This run uses the IHP SG13G2 PDK with a modified .lib file. The gates' delay, capacitance and power values were changed, so the results differ from those of the original IHP SG13G2. The other PDK files (.lef, .gds, wire RC) are unchanged.

### config.mk
export PLATFORM = ihp-sg13g2
export DESIGN_NAME = agu_issue_unit
export DESIGN_NICKNAME = d
export VERILOG_FILES = /design/src/rtl/agu_issue_unit.sv
export SDC_FILE = /design/constraint.sdc
export NUM_CORES = 1
export LEC_CHECK = 0
export ABC_AREA = 1
export BUFFER_PORTS_ARGS = -buffer_cell sg13g2_buf_1
export CAP_MARGIN = 20
export CORE_ASPECT_RATIO = 0.7
export CORE_UTILIZATION = 26
export CTS_CLUSTER_SIZE = 6
export DETAILED_ROUTE_END_ITERATION = 10
export LIB_FILES = /design/modified/sg13g2_stdcell_typ_1p20V_25C.lib
export PLACE_DENSITY = 0.48
export SLEW_MARGIN = 5
export SYNTH_ARGS = -nofsm -noshare
export SYNTH_HDL_FRONTEND = slang
export SYNTH_SLANG_ARGS = --single-unit
### constraint.sdc
create_clock -name clk -period 3.85 [get_ports clk]
set_input_delay 0.77 -clock clk [delete_from_list [all_inputs] [get_ports clk]]
set_output_delay 0.77 -clock clk [all_outputs]
set_load 0.02 [all_outputs]
### src/rtl/agu_issue_unit.sv
// agu_issue_unit: adds base + offset for the AGU queue head and buffers the
// resulting load/store request in a small FIFO toward the load/store queue.
module agu_issue_unit #(
  parameter int BUF_DEPTH = 2
) (
  input  logic        clk,
  input  logic        rst,
  input  logic        flush,
  input  logic        head_ready,
  input  logic [31:0] head_op1_data,
  input  logic [31:0] head_op2_data,
  input  logic [5:0]  head_rd_tag,
  input  logic [2:0]  head_funct3,
  input  logic        head_agu_ls,
  input  logic [31:0] head_agu_imm,
  output logic        head_issue,
  output logic        lsq_valid,
  input  logic        lsq_ready,
  output logic [31:0] lsq_addr,
  output logic [31:0] lsq_wdata,
  output logic [5:0]  lsq_rd_tag,
  output logic [2:0]  lsq_funct3,
  output logic        lsq_ls,
  output logic        lsq_misaligned
);
  localparam int PW = $clog2(BUF_DEPTH);
  typedef struct packed {
    logic [31:0] addr;
    logic [31:0] wdata;
    logic [5:0]  tag;
    logic [2:0]  f3;
    logic        ls;
    logic        mis;
  } entry_t;
  entry_t        mem_q [BUF_DEPTH];
  entry_t        wr_ent, rd_ent;
  logic [PW-1:0] wr_q, wr_d, rd_q, rd_d;
  logic [PW:0]   cnt_q, cnt_d;
  logic          full, push, pop, mis;
  logic [31:0]   addr;
  // full comes from the registered count, so a same-cycle pop never frees a slot
  assign full = cnt_q == (PW+1)'(BUF_DEPTH);
  assign head_issue = head_ready & ~full & ~flush & ~rst;
  assign push = head_issue;
  assign pop = lsq_valid & lsq_ready & ~flush;
  assign addr = head_op1_data + head_agu_imm;
  assign mis = (head_funct3[1:0] == 2'b00) ? 1'b0 :
               (head_funct3[1:0] == 2'b01) ? addr[0] :
               (head_funct3 == 3'b010)     ? |addr[1:0] : 1'b1;
  assign wr_ent = '{addr: addr, wdata: head_agu_ls ? head_op2_data : 32'h0,
                    tag: head_rd_tag, f3: head_funct3, ls: head_agu_ls, mis: mis};
  always_comb begin
    wr_d  = flush ? '0 : wr_q + PW'(push);
    rd_d  = flush ? '0 : rd_q + PW'(pop);
    cnt_d = flush ? '0 : cnt_q + (PW+1)'(push) - (PW+1)'(pop);
  end
  always_ff @(posedge clk or posedge rst) begin
    if (rst) begin
      wr_q  <= '0;
      rd_q  <= '0;
      cnt_q <= '0;
      for (int i = 0; i < BUF_DEPTH; i++) mem_q[i] <= '0;
    end else begin
      wr_q  <= wr_d;
      rd_q  <= rd_d;
      cnt_q <= cnt_d;
      if (push) mem_q[wr_q] <= wr_ent;
    end
  end
  assign rd_ent = mem_q[rd_q];
  assign lsq_valid = cnt_q != '0;
  assign lsq_addr = rd_ent.addr;
  assign lsq_wdata = rd_ent.wdata;
  assign lsq_rd_tag = rd_ent.tag;
  assign lsq_funct3 = rd_ent.f3;
  assign lsq_ls = rd_ent.ls;
  assign lsq_misaligned = rd_ent.mis;
endmodule
### ihp-sg13g2_excerpts/config.mk
# Some lines of ihp-sg13g2/config.mk
# A value set with ?= is a default, which the design's own settings replace.
export DONT_USE_CELLS += \
sg13g2_lgcp_1 \
sg13g2_sighold \
sg13g2_slgcp_1 \
sg13g2_dfrbp_2
export CORE_MARGIN ?= 17.5
export PLACE_DENSITY ?= 0.65
export MIN_ROUTING_LAYER    ?= Metal2
export MAX_ROUTING_LAYER    ?= Metal5
### ihp-sg13g2_excerpts/tech.lef
# Some lines of ihp-sg13g2/lef/sg13g2_tech.lef
LAYER Metal2
  TYPE ROUTING ;
  DIRECTION VERTICAL ;
  PITCH 0.48 ;
  WIDTH 0.20 ;
END Metal2
LAYER Metal3
  TYPE ROUTING ;
  DIRECTION HORIZONTAL ;
  PITCH 0.42 ;
  WIDTH 0.20 ;
END Metal3
LAYER Metal4
  TYPE ROUTING ;
  DIRECTION VERTICAL ;
  PITCH 0.48 ;
  WIDTH 0.20 ;
END Metal4
LAYER Metal5
  TYPE ROUTING ;
  DIRECTION HORIZONTAL ;
  PITCH 0.42 ;
  WIDTH 0.20 ;
END Metal5
# Some lines of ihp-sg13g2/lef/sg13g2_stdcell.lef
SITE CoreSite
  CLASS CORE ;
  SIZE 0.48 BY 3.78 ;
END CoreSite
### ihp-sg13g2_excerpts/setRC.tcl
# Some lines of ihp-sg13g2/setRC.tcl
# Resistance in kohm and capacitance in pF, per um of wire. Final timing uses extracted values instead.
set_layer_rc -layer Metal2 -resistance 2.53519E-03 -capacitance 1.69121E-04
set_layer_rc -layer Metal3 -resistance 1.54329E-03 -capacitance 1.82832E-04
set_layer_rc -layer Metal4 -resistance 6.31424E-04 -capacitance 1.66454E-04
set_layer_rc -layer Metal5 -resistance 6.84051E-04 -capacitance 8.57431E-05
set_wire_rc -signal -resistance 2.07259E-03 -capacitance 1.73072E-04
set_wire_rc -clock -resistance 2.48603E-03 -capacitance 1.44812E-04
### ihp-sg13g2_excerpts/modified/cells.lib
/* modified .lib: these are not the original PDK's values */
/* An excerpt, not the whole library; the values are the modified ones that the flow read. Cells:
   for some kinds of gate, the type with the most total area after synthesis of the first run. It
   also covers part of the worst setup path after layout of the first run. Delay tables are given
   for some arcs of that path, cut to the rows and columns near its slews and loads. The other
   tables are samples, cut to their first index points. Everything else is left out. */
/* /design/modified/sg13g2_stdcell_typ_1p20V_25C.lib (modified) */
library (sg13g2_stdcell_typ_1p20V_25C) {
  delay_model : table_lookup;
  capacitive_load_unit (1,pf);
  leakage_power_unit : "1pW";
  time_unit : "1ns";
  voltage_unit : "1V";
  input_threshold_pct_fall : 50;
  input_threshold_pct_rise : 50;
  nom_voltage : 1.2;
  output_threshold_pct_fall : 50;
  output_threshold_pct_rise : 50;
  slew_lower_threshold_pct_fall : 20;
  slew_lower_threshold_pct_rise : 20;
  slew_upper_threshold_pct_fall : 80;
  slew_upper_threshold_pct_rise : 80;
  power_lut_template (POWER_7x7ds1) {
    variable_1 : input_transition_time;
    variable_2 : total_output_net_capacitance;
  }
  lu_table_template (TIMING_DELAY_7x7ds1) {
    variable_1 : input_net_transition;
    variable_2 : total_output_net_capacitance;
  }
  power_lut_template (passive_POWER_7x1ds1) {
    variable_1 : input_transition_time;
  }
  cell (sg13g2_a22oi_1) {
    area : 10.8486;
    cell_leakage_power : 116.647;
    pin (Y) {
      direction : "output";
      function : "!((A1*A2)+(B1*B2))";
      timing () {
        related_pin : "A1";
        timing_sense : negative_unate;
        timing_type : combinational;
        cell_rise (TIMING_DELAY_7x7ds1) {
          index_1 ("0.0186, 0.0966");
          index_2 ("0.001, 0.0234");
          values ( \
            "0.0492085, 0.16885", \
            "0.0746455, 0.199159" \
          );
        }
      }
    }
    pin (A1) {
      direction : "input";
      capacitance : 0.00332086;
    }
    pin (A2) {
      direction : "input";
      capacitance : 0.00331239;
    }
    pin (B1) {
      direction : "input";
      capacitance : 0.00325052;
    }
    pin (B2) {
      direction : "input";
      capacitance : 0.00322647;
    }
  }
  cell (sg13g2_and2_1) {
    area : 9.072;
    cell_leakage_power : 111.464;
    pin (X) {
      direction : "output";
      function : "(A*B)";
      timing () {
        related_pin : "A";
        timing_sense : positive_unate;
        timing_type : combinational;
        cell_rise (TIMING_DELAY_7x7ds1) {
          index_1 ("0.0186, 0.0966, 0.174");
          index_2 ("0.001, 0.0234");
          values ( \
            "0.0404415, 0.0824", \
            "0.0600772, 0.102629", \
            "0.0729627, 0.116019" \
          );
        }
      }
    }
    pin (A) {
      direction : "input";
      capacitance : 0.00213575;
    }
    pin (B) {
      direction : "input";
      capacitance : 0.00213034;
    }
  }
  cell (sg13g2_buf_1) {
    area : 7.2576;
    cell_leakage_power : 94.8726;
    pin (X) {
      direction : "output";
      function : "A";
      timing () {
        related_pin : "A";
        timing_sense : positive_unate;
        timing_type : combinational;
        cell_rise (TIMING_DELAY_7x7ds1) {
          index_1 ("0.0186, 0.0966");
          index_2 ("0.001, 0.0234");
          values ( \
            "0.0308146, 0.0714953", \
            "0.0514441, 0.0925214" \
          );
        }
      }
    }
    pin (A) {
      direction : "input";
      capacitance : 0.00271607;
    }
  }
  cell (sg13g2_dfrbpq_1) {
    area : 48.9888;
    cell_leakage_power : 469.675;
    pin (Q) {
      direction : "output";
      function : "IQ";
      timing () {
        related_pin : "CLK";
        timing_sense : non_unate;
        timing_type : rising_edge;
        cell_rise (TIMING_DELAY_7x7ds1) {
          index_1 ("0.0186, 0.0966, 0.174");
          index_2 ("0.001, 0.0234, 0.039");
          values ( \
            "0.132865, 0.188323, 0.225141", \
            "0.164801, 0.220747, 0.257664", \
            "0.186619, 0.242462, 0.27937" \
          );
        }
      }
    }
    pin (CLK) {
      direction : "input";
      capacitance : 0.00285277;
      internal_power () {
        rise_power (passive_POWER_7x1ds1) {
          index_1 ("0.0186, 0.0966, 0.174");
          values ( \
            "0.0108259, 0.0104473, 0.0104732" \
          );
        }
      }
    }
    pin (D) {
      direction : "input";
      capacitance : 0.00146221;
    }
    pin (RESET_B) {
      direction : "input";
      capacitance : 0.00523926;
    }
    ff (IQ,IQN) {
      clear : "RESET_B'";
      clocked_on : "CLK";
      next_state : "D";
    }
  }
  cell (sg13g2_inv_1) {
    area : 5.4432;
    cell_leakage_power : 54.8128;
    pin (Y) {
      direction : "output";
      function : "!(A)";
      timing () {
        related_pin : "A";
        timing_sense : negative_unate;
        timing_type : combinational;
        cell_rise (TIMING_DELAY_7x7ds1) {
          index_1 ("0.0186, 0.0966, 0.174");
          index_2 ("0.001, 0.0234");
          values ( \
            "0.0129558, 0.053485", \
            "0.025095, 0.0802488", \
            "0.0311594, 0.101449" \
          );
        }
      }
    }
    pin (A) {
      direction : "input";
      capacitance : 0.00263805;
    }
  }
  cell (sg13g2_mux2_1) {
    area : 18.144;
    cell_leakage_power : 145.34;
    pin (X) {
      direction : "output";
      function : "(!S*A0)+(S*A1)";
      timing () {
        related_pin : "A0";
        timing_sense : positive_unate;
        timing_type : combinational;
        cell_rise (TIMING_DELAY_7x7ds1) {
          index_1 ("0.0186, 0.0966, 0.174");
          index_2 ("0.001, 0.0234");
          values ( \
            "0.0777625, 0.147273", \
            "0.112718, 0.182556", \
            "0.136505, 0.207222" \
          );
        }
      }
    }
    pin (A0) {
      direction : "input";
      capacitance : 0.00278055;
    }
    pin (A1) {
      direction : "input";
      capacitance : 0.00288461;
    }
    pin (S) {
      direction : "input";
      capacitance : 0.00505031;
    }
  }
  cell (sg13g2_nand2_1) {
    area : 7.2576;
    cell_leakage_power : 40.6228;
    pin (Y) {
      direction : "output";
      function : "!(A*B)";
      internal_power () {
        related_pin : "B";
        rise_power (POWER_7x7ds1) {
          index_1 ("0.0186, 0.0966");
          index_2 ("0.001, 0.0234, 0.039");
          values ( \
            "0.00128516, 0.00138236, 0.0013661", \
            "0.00118465, 0.00129268, 0.0012961" \
          );
        }
      }
    }
    pin (A) {
      direction : "input";
      capacitance : 0.00271277;
    }
    pin (B) {
      direction : "input";
      capacitance : 0.00279943;
    }
  }
  cell (sg13g2_nand2_2) {
    area : 10.8864;
    pin (Y) {
      direction : "output";
      function : "!(A*B)";
      timing () {
        related_pin : "B";
        timing_sense : negative_unate;
        timing_type : combinational;
        cell_fall (TIMING_DELAY_7x7ds1) {
          index_1 ("0.0186, 0.0966, 0.174");
          index_2 ("0.001, 0.0468");
          values ( \
            "0.0268318, 0.106548", \
            "0.0458844, 0.136122", \
            "0.056581, 0.161362" \
          );
        }
      }
    }
    pin (A) {
      direction : "input";
      capacitance : 0.00525612;
    }
    pin (B) {
      direction : "input";
      capacitance : 0.00537034;
    }
  }
  cell (sg13g2_nand3_1) {
    area : 9.072;
    pin (Y) {
      direction : "output";
      function : "!(A*B*C)";
      timing () {
        related_pin : "A";
        timing_sense : negative_unate;
        timing_type : combinational;
        cell_fall (TIMING_DELAY_7x7ds1) {
          index_1 ("0.0186, 0.0966, 0.174");
          index_2 ("0.001, 0.0234");
          values ( \
            "0.0351437, 0.144194", \
            "0.0555365, 0.173665", \
            "0.0685066, 0.201863" \
          );
        }
      }
      timing () {
        related_pin : "B";
        timing_sense : negative_unate;
        timing_type : combinational;
        cell_fall (TIMING_DELAY_7x7ds1) {
          index_1 ("0.0186, 0.0966, 0.174");
          index_2 ("0.001, 0.0234");
          values ( \
            "0.0426518, 0.150914", \
            "0.0634407, 0.178452", \
            "0.0771495, 0.203689" \
          );
        }
      }
    }
    pin (A) {
      direction : "input";
      capacitance : 0.00270698;
    }
    pin (B) {
      direction : "input";
      capacitance : 0.00282892;
    }
    pin (C) {
      direction : "input";
      capacitance : 0.00280042;
    }
  }
  cell (sg13g2_nor2_1) {
    area : 7.2576;
    cell_leakage_power : 54.7295;
    pin (Y) {
      direction : "output";
      function : "!(A+B)";
      timing () {
        related_pin : "A";
        timing_sense : negative_unate;
        timing_type : combinational;
        cell_rise (TIMING_DELAY_7x7ds1) {
          index_1 ("0.0186, 0.0966, 0.174");
          index_2 ("0.001, 0.0234, 0.039");
          values ( \
            "0.0423674, 0.174646, 0.265323", \
            "0.0662667, 0.20608, 0.297062", \
            "0.0792527, 0.233508, 0.32565" \
          );
        }
      }
    }
    pin (A) {
      direction : "input";
      capacitance : 0.00316231;
    }
    pin (B) {
      direction : "input";
      capacitance : 0.00303582;
    }
  }
  cell (sg13g2_o21ai_1) {
    area : 9.072;
    cell_leakage_power : 87.3816;
    pin (Y) {
      direction : "output";
      function : "!((A1+A2)*B1)";
      timing () {
        related_pin : "A1";
        timing_sense : negative_unate;
        timing_type : combinational;
        cell_rise (TIMING_DELAY_7x7ds1) {
          index_1 ("0.0186, 0.0966, 0.174");
          index_2 ("0.001, 0.0234");
          values ( \
            "0.0441154, 0.147594", \
            "0.0629299, 0.168981", \
            "0.0751634, 0.187285" \
          );
        }
      }
      internal_power () {
        related_pin : "B1";
        rise_power (POWER_7x7ds1) {
          index_1 ("0.0186, 0.0966, 0.174");
          index_2 ("0.001, 0.0234");
          values ( \
            "0.00117378, 0.00152972", \
            "0.00106748, 0.00136613", \
            "0.00117025, 0.00126587" \
          );
        }
      }
    }
    pin (A1) {
      direction : "input";
      capacitance : 0.00333783;
    }
    pin (A2) {
      direction : "input";
      capacitance : 0.00330719;
    }
    pin (B1) {
      direction : "input";
      capacitance : 0.00317753;
    }
  }
  cell (sg13g2_or2_2) {
    area : 10.8864;
    cell_leakage_power : 159.713;
    pin (X) {
      direction : "output";
      function : "(A+B)";
      timing () {
        related_pin : "A";
        timing_sense : positive_unate;
        timing_type : combinational;
        cell_rise (TIMING_DELAY_7x7ds1) {
          index_1 ("0.0186, 0.0966");
          index_2 ("0.001, 0.0468");
          values ( \
            "0.041278, 0.0856759", \
            "0.0670356, 0.11191" \
          );
        }
      }
    }
    pin (A) {
      direction : "input";
      capacitance : 0.00262802;
    }
    pin (B) {
      direction : "input";
      capacitance : 0.00244348;
    }
  }
  cell (sg13g2_xnor2_1) {
    area : 14.5152;
    cell_leakage_power : 140.232;
    pin (Y) {
      direction : "output";
      function : "!(A^B)";
      timing () {
        related_pin : "A";
        timing_sense : non_unate;
        timing_type : combinational;
        cell_rise (TIMING_DELAY_7x7ds1) {
          index_1 ("0.0186, 0.0966");
          index_2 ("0.001, 0.0234");
          values ( \
            "0.0375333, 0.128626", \
            "0.0565371, 0.150822" \
          );
        }
      }
    }
    pin (A) {
      direction : "input";
      capacitance : 0.0047223;
    }
    pin (B) {
      direction : "input";
      capacitance : 0.00427418;
    }
  }
}
The following results are with the modified .lib, not the original.
# [Cells and area after synthesis of the first run, for the excerpt's cell types]
[synth_cells_by_type] lib_cell="dfrbpq_1" count=154 area_um2=7544.3
[synth_cells_by_type] lib_cell="o21ai_1" count=208 area_um2=1887.0
[synth_cells_by_type] lib_cell="nand2_1" count=162 area_um2=1175.7
[synth_cells_by_type] lib_cell="inv_1" count=139 area_um2=756.6
[synth_cells_by_type] lib_cell="mux2_1" count=41 area_um2=743.9
[synth_cells_by_type] lib_cell="nand3_1" count=79 area_um2=716.7
[synth_cells_by_type] lib_cell="nand2_2" count=54 area_um2=587.9
[synth_cells_by_type] lib_cell="xnor2_1" count=30 area_um2=435.5
[synth_cells_by_type] lib_cell="nor2_1" count=50 area_um2=362.9
[synth_cells_by_type] lib_cell="buf_1" count=47 area_um2=341.1
[synth_cells_by_type] lib_cell="and2_1" count=3 area_um2=27.2
[synth_cells_by_type] lib_cell="or2_2" count=2 area_um2=21.8
[synth_cells_by_type] lib_cell="a22oi_1" count=2 area_um2=21.7
[synth_cells_by_type] lib_cell="other types (10)" count=41 area_um2=415.5
[synth_cells_by_type] lib_cell="all cells" count=1012 area_um2=15037.7

# [Worst setup path after layout of the first run, arc by arc]
# Loads are pin plus wire capacitance. Wire resistance can move a delay away from a plain table lookup.
[layout_launch] path_kind="input to register" port_arrival_ns=0.7700
[layout_path_arcs] lib_cell="buf_1" arc="A -> X" edge_in_out="rise -> rise" input_wire_delay_ns=0.0000 input_slew_ns=0.0001 load_cap_pF=0.0114 arc_delay_ns=0.0448 t_out_ns=0.8148
[layout_path_arcs] lib_cell="nand2_2" arc="B -> Y" edge_in_out="rise -> fall" input_wire_delay_ns=0.0001 input_slew_ns=0.0337 load_cap_pF=0.0107 arc_delay_ns=0.0478 t_out_ns=0.8627
[layout_path_arcs] lib_cell="o21ai_1" arc="A1 -> Y" edge_in_out="fall -> rise" input_wire_delay_ns=0.0001 input_slew_ns=0.0358 load_cap_pF=0.0123 arc_delay_ns=0.1005 t_out_ns=0.9633
[layout_path_arcs] lib_cell="nand2_2" arc="A -> Y" edge_in_out="rise -> fall" input_wire_delay_ns=0.0002 input_slew_ns=0.0995 load_cap_pF=0.0067 arc_delay_ns=0.0514 t_out_ns=1.0148
[layout_path_arcs] lib_cell="nand2_2" arc="A -> Y" edge_in_out="fall -> rise" input_wire_delay_ns=0.0001 input_slew_ns=0.0364 load_cap_pF=0.0168 arc_delay_ns=0.0394 t_out_ns=1.0544
[layout_path_arcs] lib_cell="nand2_2" arc="A -> Y" edge_in_out="rise -> fall" input_wire_delay_ns=0.0003 input_slew_ns=0.0404 load_cap_pF=0.0084 arc_delay_ns=0.0407 t_out_ns=1.0954
[layout_path_arcs] lib_cell="nand3_1" arc="A -> Y" edge_in_out="fall -> rise" input_wire_delay_ns=0.0001 input_slew_ns=0.0338 load_cap_pF=0.0069 arc_delay_ns=0.0385 t_out_ns=1.1340
[layout_path_arcs] lib_cell="nand3_1" arc="A -> Y" edge_in_out="rise -> fall" input_wire_delay_ns=0.0000 input_slew_ns=0.0391 load_cap_pF=0.0128 arc_delay_ns=0.0991 t_out_ns=1.2331
[layout_path_arcs] lib_cell="nand2_2" arc="A -> Y" edge_in_out="fall -> rise" input_wire_delay_ns=0.0001 input_slew_ns=0.1010 load_cap_pF=0.0123 arc_delay_ns=0.0496 t_out_ns=1.2829
[layout_path_arcs] lib_cell="nand2_2" arc="A -> Y" edge_in_out="rise -> fall" input_wire_delay_ns=0.0001 input_slew_ns=0.0386 load_cap_pF=0.0061 arc_delay_ns=0.0360 t_out_ns=1.3189
[layout_path_arcs] lib_cell="nand2_2" arc="A -> Y" edge_in_out="fall -> rise" input_wire_delay_ns=0.0000 input_slew_ns=0.0293 load_cap_pF=0.0074 arc_delay_ns=0.0261 t_out_ns=1.3451
[layout_path_arcs] lib_cell="nand3_1" arc="A -> Y" edge_in_out="rise -> fall" input_wire_delay_ns=0.0001 input_slew_ns=0.0299 load_cap_pF=0.0058 arc_delay_ns=0.0617 t_out_ns=1.4069
[layout_path_arcs] lib_cell="[11 not listed]"
[layout_path_arcs] lib_cell="nand2_2" arc="A -> Y" edge_in_out="rise -> fall" input_wire_delay_ns=0.0003 input_slew_ns=0.0324 load_cap_pF=0.0061 arc_delay_ns=0.0344 t_out_ns=1.8357
[layout_path_arcs] lib_cell="nand2_2" arc="A -> Y" edge_in_out="fall -> rise" input_wire_delay_ns=0.0000 input_slew_ns=0.0281 load_cap_pF=0.0117 arc_delay_ns=0.0310 t_out_ns=1.8668
[layout_path_arcs] lib_cell="nand2_2" arc="A -> Y" edge_in_out="rise -> fall" input_wire_delay_ns=0.0001 input_slew_ns=0.0286 load_cap_pF=0.0070 arc_delay_ns=0.0352 t_out_ns=1.9020
[layout_path_arcs] lib_cell="nand2_2" arc="A -> Y" edge_in_out="fall -> rise" input_wire_delay_ns=0.0001 input_slew_ns=0.0298 load_cap_pF=0.0108 arc_delay_ns=0.0304 t_out_ns=1.9324
[layout_path_arcs] lib_cell="nand2_2" arc="A -> Y" edge_in_out="rise -> fall" input_wire_delay_ns=0.0001 input_slew_ns=0.0276 load_cap_pF=0.0062 arc_delay_ns=0.0335 t_out_ns=1.9660
[layout_path_arcs] lib_cell="nand2_2" arc="A -> Y" edge_in_out="fall -> rise" input_wire_delay_ns=0.0000 input_slew_ns=0.0284 load_cap_pF=0.0117 arc_delay_ns=0.0311 t_out_ns=1.9971
[layout_path_arcs] lib_cell="nand2_2" arc="A -> Y" edge_in_out="rise -> fall" input_wire_delay_ns=0.0002 input_slew_ns=0.0299 load_cap_pF=0.0058 arc_delay_ns=0.0334 t_out_ns=2.0307
[layout_path_arcs] lib_cell="nand2_2" arc="A -> Y" edge_in_out="fall -> rise" input_wire_delay_ns=0.0000 input_slew_ns=0.0249 load_cap_pF=0.0090 arc_delay_ns=0.0271 t_out_ns=2.0578
[layout_path_arcs] lib_cell="nand3_1" arc="A -> Y" edge_in_out="rise -> fall" input_wire_delay_ns=0.0000 input_slew_ns=0.0250 load_cap_pF=0.0068 arc_delay_ns=0.0653 t_out_ns=2.1231
[layout_path_arcs] lib_cell="nand3_1" arc="A -> Y" edge_in_out="fall -> rise" input_wire_delay_ns=0.0000 input_slew_ns=0.0751 load_cap_pF=0.0083 arc_delay_ns=0.0545 t_out_ns=2.1776
[layout_path_arcs] lib_cell="nand3_1" arc="B -> Y" edge_in_out="rise -> fall" input_wire_delay_ns=0.0001 input_slew_ns=0.0441 load_cap_pF=0.0072 arc_delay_ns=0.0797 t_out_ns=2.2574
[layout_path_arcs] lib_cell="nand2_2" arc="A -> Y" edge_in_out="fall -> rise" input_wire_delay_ns=0.0001 input_slew_ns=0.1072 load_cap_pF=0.0028 arc_delay_ns=0.0351 t_out_ns=2.2926
[layout_capture] arrival_ns=2.2926 t_required_ns=3.9287 setup_slack_ns=1.6361

The following results are with the modified .lib, not the original.
==> results of run 1 <==
==> per-layer routing <==
metal	wire, um	part of all wire	up-vias
Metal5	0	0	-
Metal1	-	-	3950
Metal2	16800	0.50	3211
Metal4	118	0.0035	0
Metal3	16400	0.49	28
==> flip-flops by register name, summed over array words and instances, names as in the netlist <==
name / flops
cnt_q: 2
mem_q: 150
rd_q: 1
wr_q: 1
==> area by class of cell <==
class                           instances  area, sq um
Clock buffer                           55         2280
Fill cell                            3759        37400
Inverter                              139          757
Multi-Input combinational cell        667         6330
Sequential cell                       154         7540
Timing Repair Buffer                  284         2060
==> cell usage after synthesis <==
library cell,n
a22oi_1,2
or2_2,2
mux2_1,41
xnor2_1,30
o21ai_1,208
buf_4,3
and2_1,3
nand2b_1,4
inv_1,139
or2_1,2
buf_2,2
nand3_1,79
nor3_1,1
buf_1,47
xor2_1,4
nor2_1,50
nor2_2,1
nand2_2,54
a21oi_1,1
nand2_1,162
nor2b_1,22
and3_1,1
dfrbpq_1,154
==> logic make-up (layout without fill, tap and decap cells) <==
logic type,after synthesis,count (layout),synth area share
AO/OA/AOI/OAI,211,211,0.128
XOR/XNOR,34,34,0.0328
buffers and inverters,191,478,0.0771
flip-flops,154,154,0.502
multiplexers,41,41,0.0495
AND/OR/NAND/NOR,381,381,0.211
==> worst register-to-register path, stage by stage (launching register included) <==
cell and delay, ns:
dfrbpq_1 0.15, inv_1 0.03, nand2_1 0.03, nand2_1 0.12
nor2_1 0.49, inv_1 0.20, buf_1 0.11, buf_1 0.10
buf_1 0.08, buf_1 0.08, o21ai_1 0.07
==> power groups by stage <==
stage	combinational, mW	clock (mW)	sequential [mW]
finish	0.702	1.78	2.68
global route	0.814	1.88	2.70
CTS	0.725	1.81	2.68
detailed placement	0.719	0	2.69
global placement	0.719	0	2.69
floorplan	0.487	0	2.67
==> placed cells by master, fill, tap and decap left out, drive strengths merged <==
cell	netlist	routed
and3	1	1
nand2	216	216
mux2	41	41
or2	4	4
nand2b	4	4
a22oi	2	2
dfrbpq	154	154
inv	139	139
nand3	79	79
and2	3	3
xnor2	30	30
nor2b	22	22
a21oi	1	1
nor2	51	51
o21ai	208	208
xor2	4	4
nor3	1	1
buf	52	339
==> how the worst max path moves through the flow <==
stage                          startpoint  cells after the start  slack [ns]         end
after floorplan                       rst                      4        0.50  head_issue
after global placement    head_agu_imm[0]                     35        1.46   mem_q[73]
after detailed placement  head_agu_imm[0]                     35        1.45   mem_q[73]
after CTS                 head_agu_imm[0]                     35        1.66   mem_q[73]
after global routing      head_agu_imm[0]                     35        1.44   mem_q[74]
final                     head_agu_imm[0]                     35        1.64   mem_q[73]
==> flow_metrics.py, run 1 <==
metrics = {
    "status": {
        "status": "finished with violations",
        "violations": "fanout limit",
    },
    "grt": {
        "grtUsagemetal2": 0.128,
        "busiest_layer": "Metal2",
        "grt_max_degree": 17,
        "metal3_usage": 0.107,
        "first_global_vias": 7929,
        "grt-ovfl-total": 0,
        "antenna_found_initial": 0,
        "gr-usage-metal4": 0,
        "globalRouteTotalUtil": 0.0584,
        "grt_first_pass_wirelength_um": 51600,
    },
    "setup_path": {
        "critPathKind": "input port to flop",
        "end_kind": "flop",
        "path_buf_inv": 1,
        "critPathRequiredTime_ns": 3.93,
        "crit_arrival_ns": 2.29,
        "cp_common_cell": "nand2_2",
        "reg2reg_from": "cnt_q[0]",
        "timing.rr.end": "mem_q[67]",
        "critPathMaxFanout": 2,
        "path_delay_family": "simple AND/OR/NAND/NOR gates",
        "startpoint_type": "input port",
        "slowest_stage": "o21ai_1",
        "cpPeakStageDelay_ns": 0.10,
        "reg2reg_slack_ns": 2.28,
        "rr_worst_depth": 10,
    },
    "power": {
        "peakVddDrop_mv": 3.55,
        "finalPower_mw": 5.16,
        "cellPowerDensity_nw_per_um2": 272,
        "swShare": 0.257,
        "p_switching_mw": 1.32,
        "p_int_mw": 3.83,
        "seqPwrFrac": 0.519,
        "power.leakage_nw": 1670,
        "p_clk_frac": 0.345,
        "combPwrFrac": 0.136,
    },
    "synth": {
        "synth.distinct_cells": 23,
        "avgSynthCellArea_sq_um": 14.9,
        "yosys_warnings": 1,
        "syn_area_sq_um": 15000,
        "synth.area.top_cells": "dfrbpq_1 (50%), o21ai_1 (13%), nand2_1 (7.8%)",
        "syn_inst": 1012,
        "ys_seq_area_frac": 0.502,
        "synth.net_count": 1123,
        "ys_seq_elements": 154,
        "synth_top_area_share": 0.502,
        "yosys.area.top_type": "dfrbpq_1",
    },
    "finish": {
        "antenna_cells": 0,
        "layout-drive-gt1-share": 0.0862,
        "synthToLayoutAreaGrowth_pct": 26.2,
        "nets": 1406,
        "final_core_util": 0.336,
        "final_cells": 1299,
        "fin_area_sq_um": 19000,
    },
    "placement": {
        "place_area_sq_um": 16700,
        "portBuffers": 187,
        "dpl.hpwl_um": 26600,
        "dp.cells": 1244,
        "preCtsSetupSlack_ns": 1.45,
        "place.gp.congestion": 0.526,
    },
    "timing": {
        "tightest_slew_ns": 0.587,
        "fin_tns_setup_ns": 0,
        "hold_violations": 0,
        "holdWs_ns": 0.225,
        "slew_viol_final": 0,
        "slew_headroom": 0.766,
        "min_period_ns": 2.21,
        "grt_setup_unrepaired": "false",
        "setup_viol_count_final": 0,
        "fin_skew_ns": 0.00395,
        "drv_fanout": 1,
        "fin_crit_sh": 0.575,
        "clock.fmax_ghz": 0.452,
        "setup_slack_ns": 1.64,
    },
    "floorplan": {
        "num_rows": 52,
        "die-area_sq_um": 76200,
        "io_pins": 188,
        "well_tap_count": 0,
        "die_w_um": 322,
        "die_y_um": 236,
        "core-area_sq_um": 56400,
        "start_util": 0.267,
    },
    "clock_tree": {
        "cts_sinks": 154,
        "cts_max_level": 5,
        "post_cts_resized": 0,
        "clock_latency_ns": 0.18,
        "cts_tree": "built",
        "numCtsBuffers": 49,
        "cts_setup_buffers": 0,
        "cts.path.max_buffers": 3,
        "clock-root-buffer": "buf_16",
        "hold_buffers": 0,
        "clk_pin_slew_ns": 0.01,
    },
    "detailed_routing": {
        "drt-initial-drc-count": 251,
        "routed_wl_um": 33400,
        "drt-pass1-iter-count": 4,
        "final_antenna_net_count": 0,
        "post_drt_wl_per_cell_um": 25.7,
        "route.vias.total": 7189,
        "drc_errors": 0,
        "vias_per_cell": 5.53,
    },
    "hold_path": {
        "worstHoldPathType": "flop to flop",
        "hold_path_depth": 2,
        "hold_start": "mem_q[126]",
        "holdPathEnd": "mem_q[126]",
    },
    "run": {
        "drv_cap": 0,
    },
}
Note: power is estimated with default switching activity, not from simulation.
==> inputs of run 2 (changes only) <==
--- a/config.mk
+++ b/config.mk
@@ -5,7 +5,7 @@
 export SDC_FILE = /design/constraint.sdc
 export NUM_CORES = 1
 export LEC_CHECK = 0
-export ABC_AREA = 1
+export ABC_AREA = 0
 export BUFFER_PORTS_ARGS = -buffer_cell sg13g2_buf_1
 export CAP_MARGIN = 20
 export CORE_ASPECT_RATIO = 0.7
@@ -13,7 +13,7 @@
 export CTS_CLUSTER_SIZE = 6
 export DETAILED_ROUTE_END_ITERATION = 10
 export LIB_FILES = /design/modified/sg13g2_stdcell_typ_1p20V_25C.lib
-export PLACE_DENSITY = 0.48
+export PLACE_DENSITY = 0.49
 export SLEW_MARGIN = 5
 export SYNTH_ARGS = -nofsm -noshare
 export SYNTH_HDL_FRONTEND = slang
==> constraint.sdc (replaced) <==
create_clock -name clk -period 2.02 [get_ports clk]
set_input_delay 0.404 -clock clk [delete_from_list [all_inputs] [get_ports clk]]
set_output_delay 0.404 -clock clk [all_outputs]
set_load 0.02 [all_outputs]
The following results are with the modified .lib, not the original.
==> run 2 against run 1 <==
Compared with the run above:
- the run still ends with fanout limit unresolved
- register-to-register slack got worse by 1.6 ns
- non-clock buffer count stayed put
- core utilization about the same
- critical path depth is 22 lower
- worst setup slack worse by 1.4 ns
- clock skew grew 0.0014 ns
- sequential cell count did not move
- global-route usage barely moved
- design area shrank 0.37%
- critical endpoint is now mem_q[149]
==> flow_metrics.py, run 2 <==
metrics = {
    "status": {
        "status": "finished with violations",
        "violations": "fanout limit",
    },
    "setup_path": {
        "reg2reg_from": "cnt_q[1]",
        "cpPeakStageDelay_ns": 0.22,
        "endpoint": "mem_q[149]",
        "startpoint": "head_agu_imm[4]",
        "critPathMaxFanout": 6,
        "crit_arrival_ns": 1.81,
        "end_kind": "flop",
        "startpoint_type": "input port",
        "timing.rr.end": "mem_q[114]",
        "path_cells": "buf_1, a21o_1, nand3_1, nand4_1, a221oi_1, a21o_1, a21oi_1, o21ai_1, nand3_1, a21oi_2, a221oi_1, xnor2_1, o21ai_1",
        "reg2reg_slack_ns": 0.66,
        "slowest_stage": "a21o_1",
        "critPathRequiredTime_ns": 2.09,
        "rr_worst_depth": 8,
        "critPathKind": "input port to flop",
    },
    "finish": {
        "layout-drive-gt1-share": 0.0603,
        "synthToLayoutAreaGrowth_pct": 26.7,
        "fin_area_sq_um": 18900,
        "top_register": "mem_q",
        "final_common_cell": "buf_1",
        "final_core_util": 0.337,
        "top_regs": "mem_q (150), cnt_q (2)",
        "nets": 1267,
        "largest_register_ffs": 150,
        "antenna_cells": 0,
        "final_cell_mix": "buf_1 (274), nand2_1 (186), o21ai_1 (154), dfrbpq_1 (154), mux2_1 (96)",
    },
    "timing": {
        "drv_fanout": 1,
        "fin_tns_setup_ns": 0,
        "slew_headroom": 0.853,
        "holdWs_ns": 0.220,
        "grt_setup_unrepaired": "false",
        "clock.fmax_ghz": 0.575,
        "setup_viol_count_final": 0,
        "setup_slack_ns": 0.281,
        "slew_viol_final": 0,
        "tightest_slew_ns": 0.369,
        "fin_crit_sh": 0.861,
        "min_period_ns": 1.74,
        "fin_skew_ns": 0.00532,
        "hold_violations": 0,
    },
    "synth": {
        "ys_seq_area_frac": 0.506,
        "yosys-top-cells-count": "nand2_1 (186), dfrbpq_1 (154), o21ai_1 (154)",
        "syn_inst": 872,
        "synth.area.top_cells": "dfrbpq_1 (51%), mux2_1 (12%), o21ai_1 (9.4%)",
        "ys.flop_type": "dfrbpq_1",
        "yosys.area.top_type": "dfrbpq_1",
        "synth.net_count": 983,
        "synth.distinct_cells": 30,
        "synth_most_common_cell": "nand2_1",
        "syn_area_sq_um": 14900,
        "yosys_warnings": 1,
        "ys_seq_elements": 154,
        "avgSynthCellArea_sq_um": 17.1,
        "synth_top_area_share": 0.506,
    },
    "floorplan": {
        "die_y_um": 235,
        "io_pins": 188,
        "die-area_sq_um": 75700,
        "well_tap_count": 0,
        "die_w_um": 321,
        "start_util": 0.266,
        "num_rows": 52,
        "core-area_sq_um": 56100,
    },
    "run": {
        "drv_cap": 0,
    },
    "power": {
        "p_clk_frac": 0.354,
        "power.leakage_nw": 1670,
        "cellPowerDensity_nw_per_um2": 503,
        "p_switching_mw": 2.36,
        "combPwrFrac": 0.123,
        "swShare": 0.248,
        "seqPwrFrac": 0.522,
        "peakVddDrop_mv": 5.48,
        "p_int_mw": 7.15,
    },
    "clock_tree": {
        "cts_setup_buffers": 0,
        "cts_sinks": 154,
        "clock_latency_ns": 0.18,
        "cts.path.max_buffers": 3,
        "post_cts_resized": 0,
        "numCtsBuffers": 49,
        "cts_tree": "built",
        "hold_buffers": 0,
        "clock-root-buffer": "buf_16",
        "cts_max_level": 5,
        "clk_pin_slew_ns": 0.01,
    },
    "placement": {
        "dpl.hpwl_um": 26700,
        "place.gp.congestion": 0.537,
        "preCtsSetupSlack_ns": 0.0469,
        "portBuffers": 187,
        "place_area_sq_um": 16600,
    },
    "detailed_routing": {
        "post_drt_wl_per_cell_um": 28.9,
        "metal3_length_um": 17300,
        "drt-initial-drc-count": 188,
        "route.vias.total": 6722,
        "wl_metal2_um": 16100,
        "final_antenna_net_count": 0,
        "metal4WireLength_um": 98,
        "routed_wl_um": 33500,
        "drc_errors": 0,
        "drt-pass1-iter-count": 4,
        "vias_per_cell": 5.79,
    },
    "grt": {
        "antenna_found_initial": 0,
        "grt-ovfl-total": 0,
        "first_global_vias": 7550,
        "grt_max_degree": 17,
        "globalRouteTotalUtil": 0.0586,
        "grt_first_pass_wirelength_um": 51400,
    },
    "hold_path": {
        "worstHoldPathType": "flop to flop",
    },
}
## run 2: cell count changes after synthesis, sizes merged, moves of 11 or more
| cell | delta |
|---|---|
| inv | -125 |
| mux2 | +55 |
| nand2 | -30 |
| nor2 | -21 |
| o21ai | -54 |
| nand3 | -67 |
| xnor2 | +15 |
| nor2b | -15 |
| xor2 | +15 |
| and2 | +11 |
| a21oi | +22 |
## run 2: cell type report
| class | instances | area (sq um) |
|---|---|---|
| Fill cell | 3672 | 37200 |
| Multi-Input combinational cell | 653 | 6910 |
| Clock buffer | 55 | 2280 |
| Timing Repair Buffer | 284 | 2090 |
| Inverter | 14 | 78.0 |
| Sequential cell | 154 | 7540 |
## run 2: through the flow
step / power [mW] / std cells
finish: 9.52 / 1160
global route: 9.95 / 1160
CTS: 9.63 / 1160
detailed placement: 6.20 / 1105
global placement: 6.18 / 1105
floorplan: 5.73 / 872
## run 2: worst min path at each step
stage | start | end | slack, ns | depth (start not counted)
after global routing | mem_q[123] | mem_q[123] | 0.23 | 2
after global placement | mem_q[65] | mem_q[65] | 0.22 | 2
after floorplan | mem_q[100] | mem_q[100] | 0.21 | 2
after detailed placement | mem_q[118] | mem_q[118] | 0.22 | 2
final | mem_q[126] | mem_q[126] | 0.22 | 2
after CTS | mem_q[118] | mem_q[118] | 0.22 | 2
## run 2: power groups by stage
stage	logic, mW	registers [mW]	clock network, mW
after floorplan	0.797	4.94	0
final	1.17	4.97	3.37
after global placement	1.20	4.98	0
after detailed placement	1.21	4.99	0
after global routing	1.36	5.02	3.58
after CTS	1.22	4.98	3.44
## run 2: worst max-delay path, delay by kind of cell
kind            cells  cell delay (ns)
compound gates      8             0.96
xor+xnor            1             0.09
buf+inv             1             0.06
simple gates        3             0.29
## run 2: cell families (layout without fill, tap and decap cells)
group | count (synthesis) | after routing | synth area share
AND/OR/NAND/NOR | 294 | 294 | 0.157
AO/OA/AOI/OAI | 199 | 199 | 0.127
flip-flops | 154 | 154 | 0.506
multiplexers | 96 | 96 | 0.117
buffers and inverters | 65 | 353 | 0.0311
XOR/XNOR | 64 | 64 | 0.0623
## run 2: layer usage
metal,track usage,share of wire,vias up
Metal3,0.112,0.52,21
Metal2,0.122,0.48,3030
Metal5,0,0,-
Metal1,-,-,3671
Metal4,0,0.0029,0
==> inputs of run 3 (changes only) <==
--- a/config.mk
+++ b/config.mk
@@ -6,14 +6,13 @@
 export NUM_CORES = 1
 export LEC_CHECK = 0
 export ABC_AREA = 0
-export BUFFER_PORTS_ARGS = -buffer_cell sg13g2_buf_1
 export CAP_MARGIN = 20
 export CORE_ASPECT_RATIO = 0.7
 export CORE_UTILIZATION = 26
-export CTS_CLUSTER_SIZE = 6
 export DETAILED_ROUTE_END_ITERATION = 10
+export DONT_BUFFER_PORTS = 1
 export LIB_FILES = /design/modified/sg13g2_stdcell_typ_1p20V_25C.lib
-export PLACE_DENSITY = 0.49
+export PLACE_DENSITY = 0.45
 export SLEW_MARGIN = 5
 export SYNTH_ARGS = -nofsm -noshare
 export SYNTH_HDL_FRONTEND = slang
The following results are with the modified .lib, not the original.
==> run 3 against run 2 <==
Compared with the run above:
- the run still ends with fanout limit unresolved
- die area stayed put
- worst setup slack improved by 0.061 ns
- wire length is 2.4% lower
- core utilization shrank 2.5 points
- maximum frequency up 3.6%
- worst hold slack better by 0.0011 ns
- clock skew up 0.016 ns
- sequential share of layout area up 3.2 points
- critical path depth down 1
- register-to-register slack better by 0.02 ns
- power down 1.6%
- sequential cell count unchanged
- critical endpoint is now mem_q[74]
- largest cell class unchanged
- highest routed layer unchanged
==> flow_metrics.py, run 3 (synthesis gave the netlist of run 2 again) <==
metrics = {
    "timing": {
        "drv_fanout": 1,
        "hold_violations": 0,
        "min_period_ns": 1.68,
        "holdWs_ns": 0.221,
        "clock.fmax_ghz": 0.596,
        "tightest_slew_ns": 0.374,
        "fin_skew_ns": 0.0214,
        "fin_crit_sh": 0.830,
        "setup_viol_count_final": 0,
        "fin_tns_setup_ns": 0,
        "grt_setup_unrepaired": "false",
        "slew_headroom": 0.851,
        "slew_viol_final": 0,
    },
    "detailed_routing": {
        "drc_errors": 0,
        "drt-initial-drc-count": 182,
        "post_drt_wl_per_cell_um": 33.9,
        "metal3_length_um": 16500,
        "drt-pass1-iter-count": 4,
        "route.vias.total": 6181,
        "wl_metal2_um": 16200,
        "highest_layer": "Metal4",
        "routed_wl_um": 32800,
        "vias_per_cell": 6.39,
        "metal4WireLength_um": 88,
        "final_antenna_net_count": 0,
    },
    "clock_tree": {
        "cts_max_level": 5,
        "clk_pin_slew_ns": 0.01,
        "post_cts_resized": 0,
        "cts_sinks": 154,
        "cts_setup_buffers": 0,
        "numCtsBuffers": 49,
        "cts_tree": "built",
        "cts.path.max_buffers": 3,
        "hold_buffers": 0,
        "clock_latency_ns": 0.19,
        "clock-root-buffer": "buf_16",
    },
    "grt": {
        "grt_first_pass_wirelength_um": 49200,
        "first_global_vias": 6966,
        "grt_max_degree": 35,
        "antenna_found_initial": 0,
        "grt-ovfl-total": 0,
        "globalRouteTotalUtil": 0.0575,
    },
    "setup_path": {
        "timing.rr.end": "mem_q[47]",
        "reg2reg_slack_ns": 0.68,
        "end_kind": "flop",
        "path_cells": "xor2_1, nand4_1, nor4_2, nand3_1, a21o_1, nand3_1, nand4_1, nand3_1, a21oi_2, a221oi_1, xnor2_1, o21ai_1",
        "slowest_stage": "a21o_1",
        "critPathRequiredTime_ns": 2.09,
        "crit_arrival_ns": 1.75,
        "rr_worst_depth": 8,
        "cp_common_cell": "nand3_1",
        "critPathMaxFanout": 3,
        "reg2reg_from": "cnt_q[1]",
        "startpoint_type": "input port",
        "cpPeakStageDelay_ns": 0.20,
        "critPathKind": "input port to flop",
    },
    "placement": {
        "dpl.hpwl_um": 25800,
        "portBuffers": 0,
        "place.gp.congestion": 0.516,
        "place_area_sq_um": 15200,
    },
    "floorplan": {
        "core-area_sq_um": 56100,
        "well_tap_count": 0,
        "die-area_sq_um": 75700,
        "die_w_um": 321,
        "num_rows": 52,
        "io_pins": 188,
        "die_y_um": 235,
        "start_util": 0.266,
    },
    "finish": {
        "synthToLayoutAreaGrowth_pct": 17.3,
        "largest_register_ffs": 150,
        "final_cell_mix": "nand2_1 (186), o21ai_1 (154), dfrbpq_1 (154), mux2_1 (96), buf_1 (81)",
        "top_regs": "mem_q (150), cnt_q (2)",
        "layout-drive-gt1-share": 0.0724,
        "fin_area_sq_um": 17500,
        "antenna_cells": 0,
        "n_fill_cell": 3679,
        "nets": 1074,
        "top_register": "mem_q",
        "final_common_cell": "nand2_1",
    },
    "hold_path": {
        "holdPathEnd": "mem_q[33]",
        "worstHoldPathType": "flop to flop",
        "hold_start": "mem_q[33]",
        "hold_path_depth": 2,
    },
    "status": {
        "status": "finished with violations",
        "violations": "fanout limit",
    },
    "power": {
        "cellPowerDensity_nw_per_um2": 535,
        "power.leakage_nw": 1730,
        "peakVddDrop_mv": 5.20,
    },
    "run": {
        "drv_cap": 0,
    },
}
==> run 3: changes by cell type in the layout (fill, tap and decap cells not counted) <==
cell | before | now
buf_1 | 274 | 81
==> run 3: metrics by stage <==
stage | utilization | total power, mW | setup slack (ns) | std cells
final | 0.312 | 9.36 | 0.342 | 967
after global routing | 0.312 | 9.77 | 0.220 | 967
after CTS | 0.312 | 9.46 | 0.324 | 967
after detailed placement | 0.271 | 6.04 | 0.113 | 912
after global placement | 0.271 | 6.03 | 0.136 | 912
after floorplan | - | 5.73 | 0.425 | 872
==> run 3: per-layer routing <==
layer,up-vias,track usage
Metal1,3280,-
Metal4,0,0
Metal2,2875,0.122
Metal3,26,0.108
Metal5,-,0
==> run 3: how the worst max path moves through the flow <==
| stage | start | to | slack (ns) | depth (start not counted) |
|---|---|---|---|---|
| 2_1_floorplan | head_agu_imm[11] | mem_q[74] | 0.43 | 12 |
| 3_3_place_gp | head_agu_imm[4] | mem_q[149] | 0.14 | 12 |
| 3_5_place_dp | head_agu_imm[4] | mem_q[74] | 0.11 | 12 |
| 4_1_cts | head_agu_imm[4] | mem_q[74] | 0.32 | 12 |
| 5_1_grt | head_agu_imm[4] | mem_q[74] | 0.22 | 12 |
| 6_report | head_agu_imm[11] | mem_q[74] | 0.34 | 12 |
==> run 3: area by class of cell <==
cell class,instances,area [sq um],area share
timing repair buffer,91,689,0.0394
multi-input combinational,653,6910,0.395
clock buffer,55,2280,0.130
sequential,154,7540,0.431
inverter,14,78.0,0.00446
==> run 3: report_power, final <==
| part | internal (mW) | switching (mW) |
|---|---|---|
| Combinational | 0.321 | 0.699 |
| Clock | 1.97 | 1.40 |
| Sequential | 4.80 | 0.169 |
| Total | 7.09 | 2.27 |
==> run 3: worst max-delay path: cells and delay by family <==
family / cells / cell delay (ns)
xor gates and xnor gates: 2 / 0.20
and+or+nand+nor: 6 / 0.69
AOI/OAI and AO/OA: 4 / 0.47
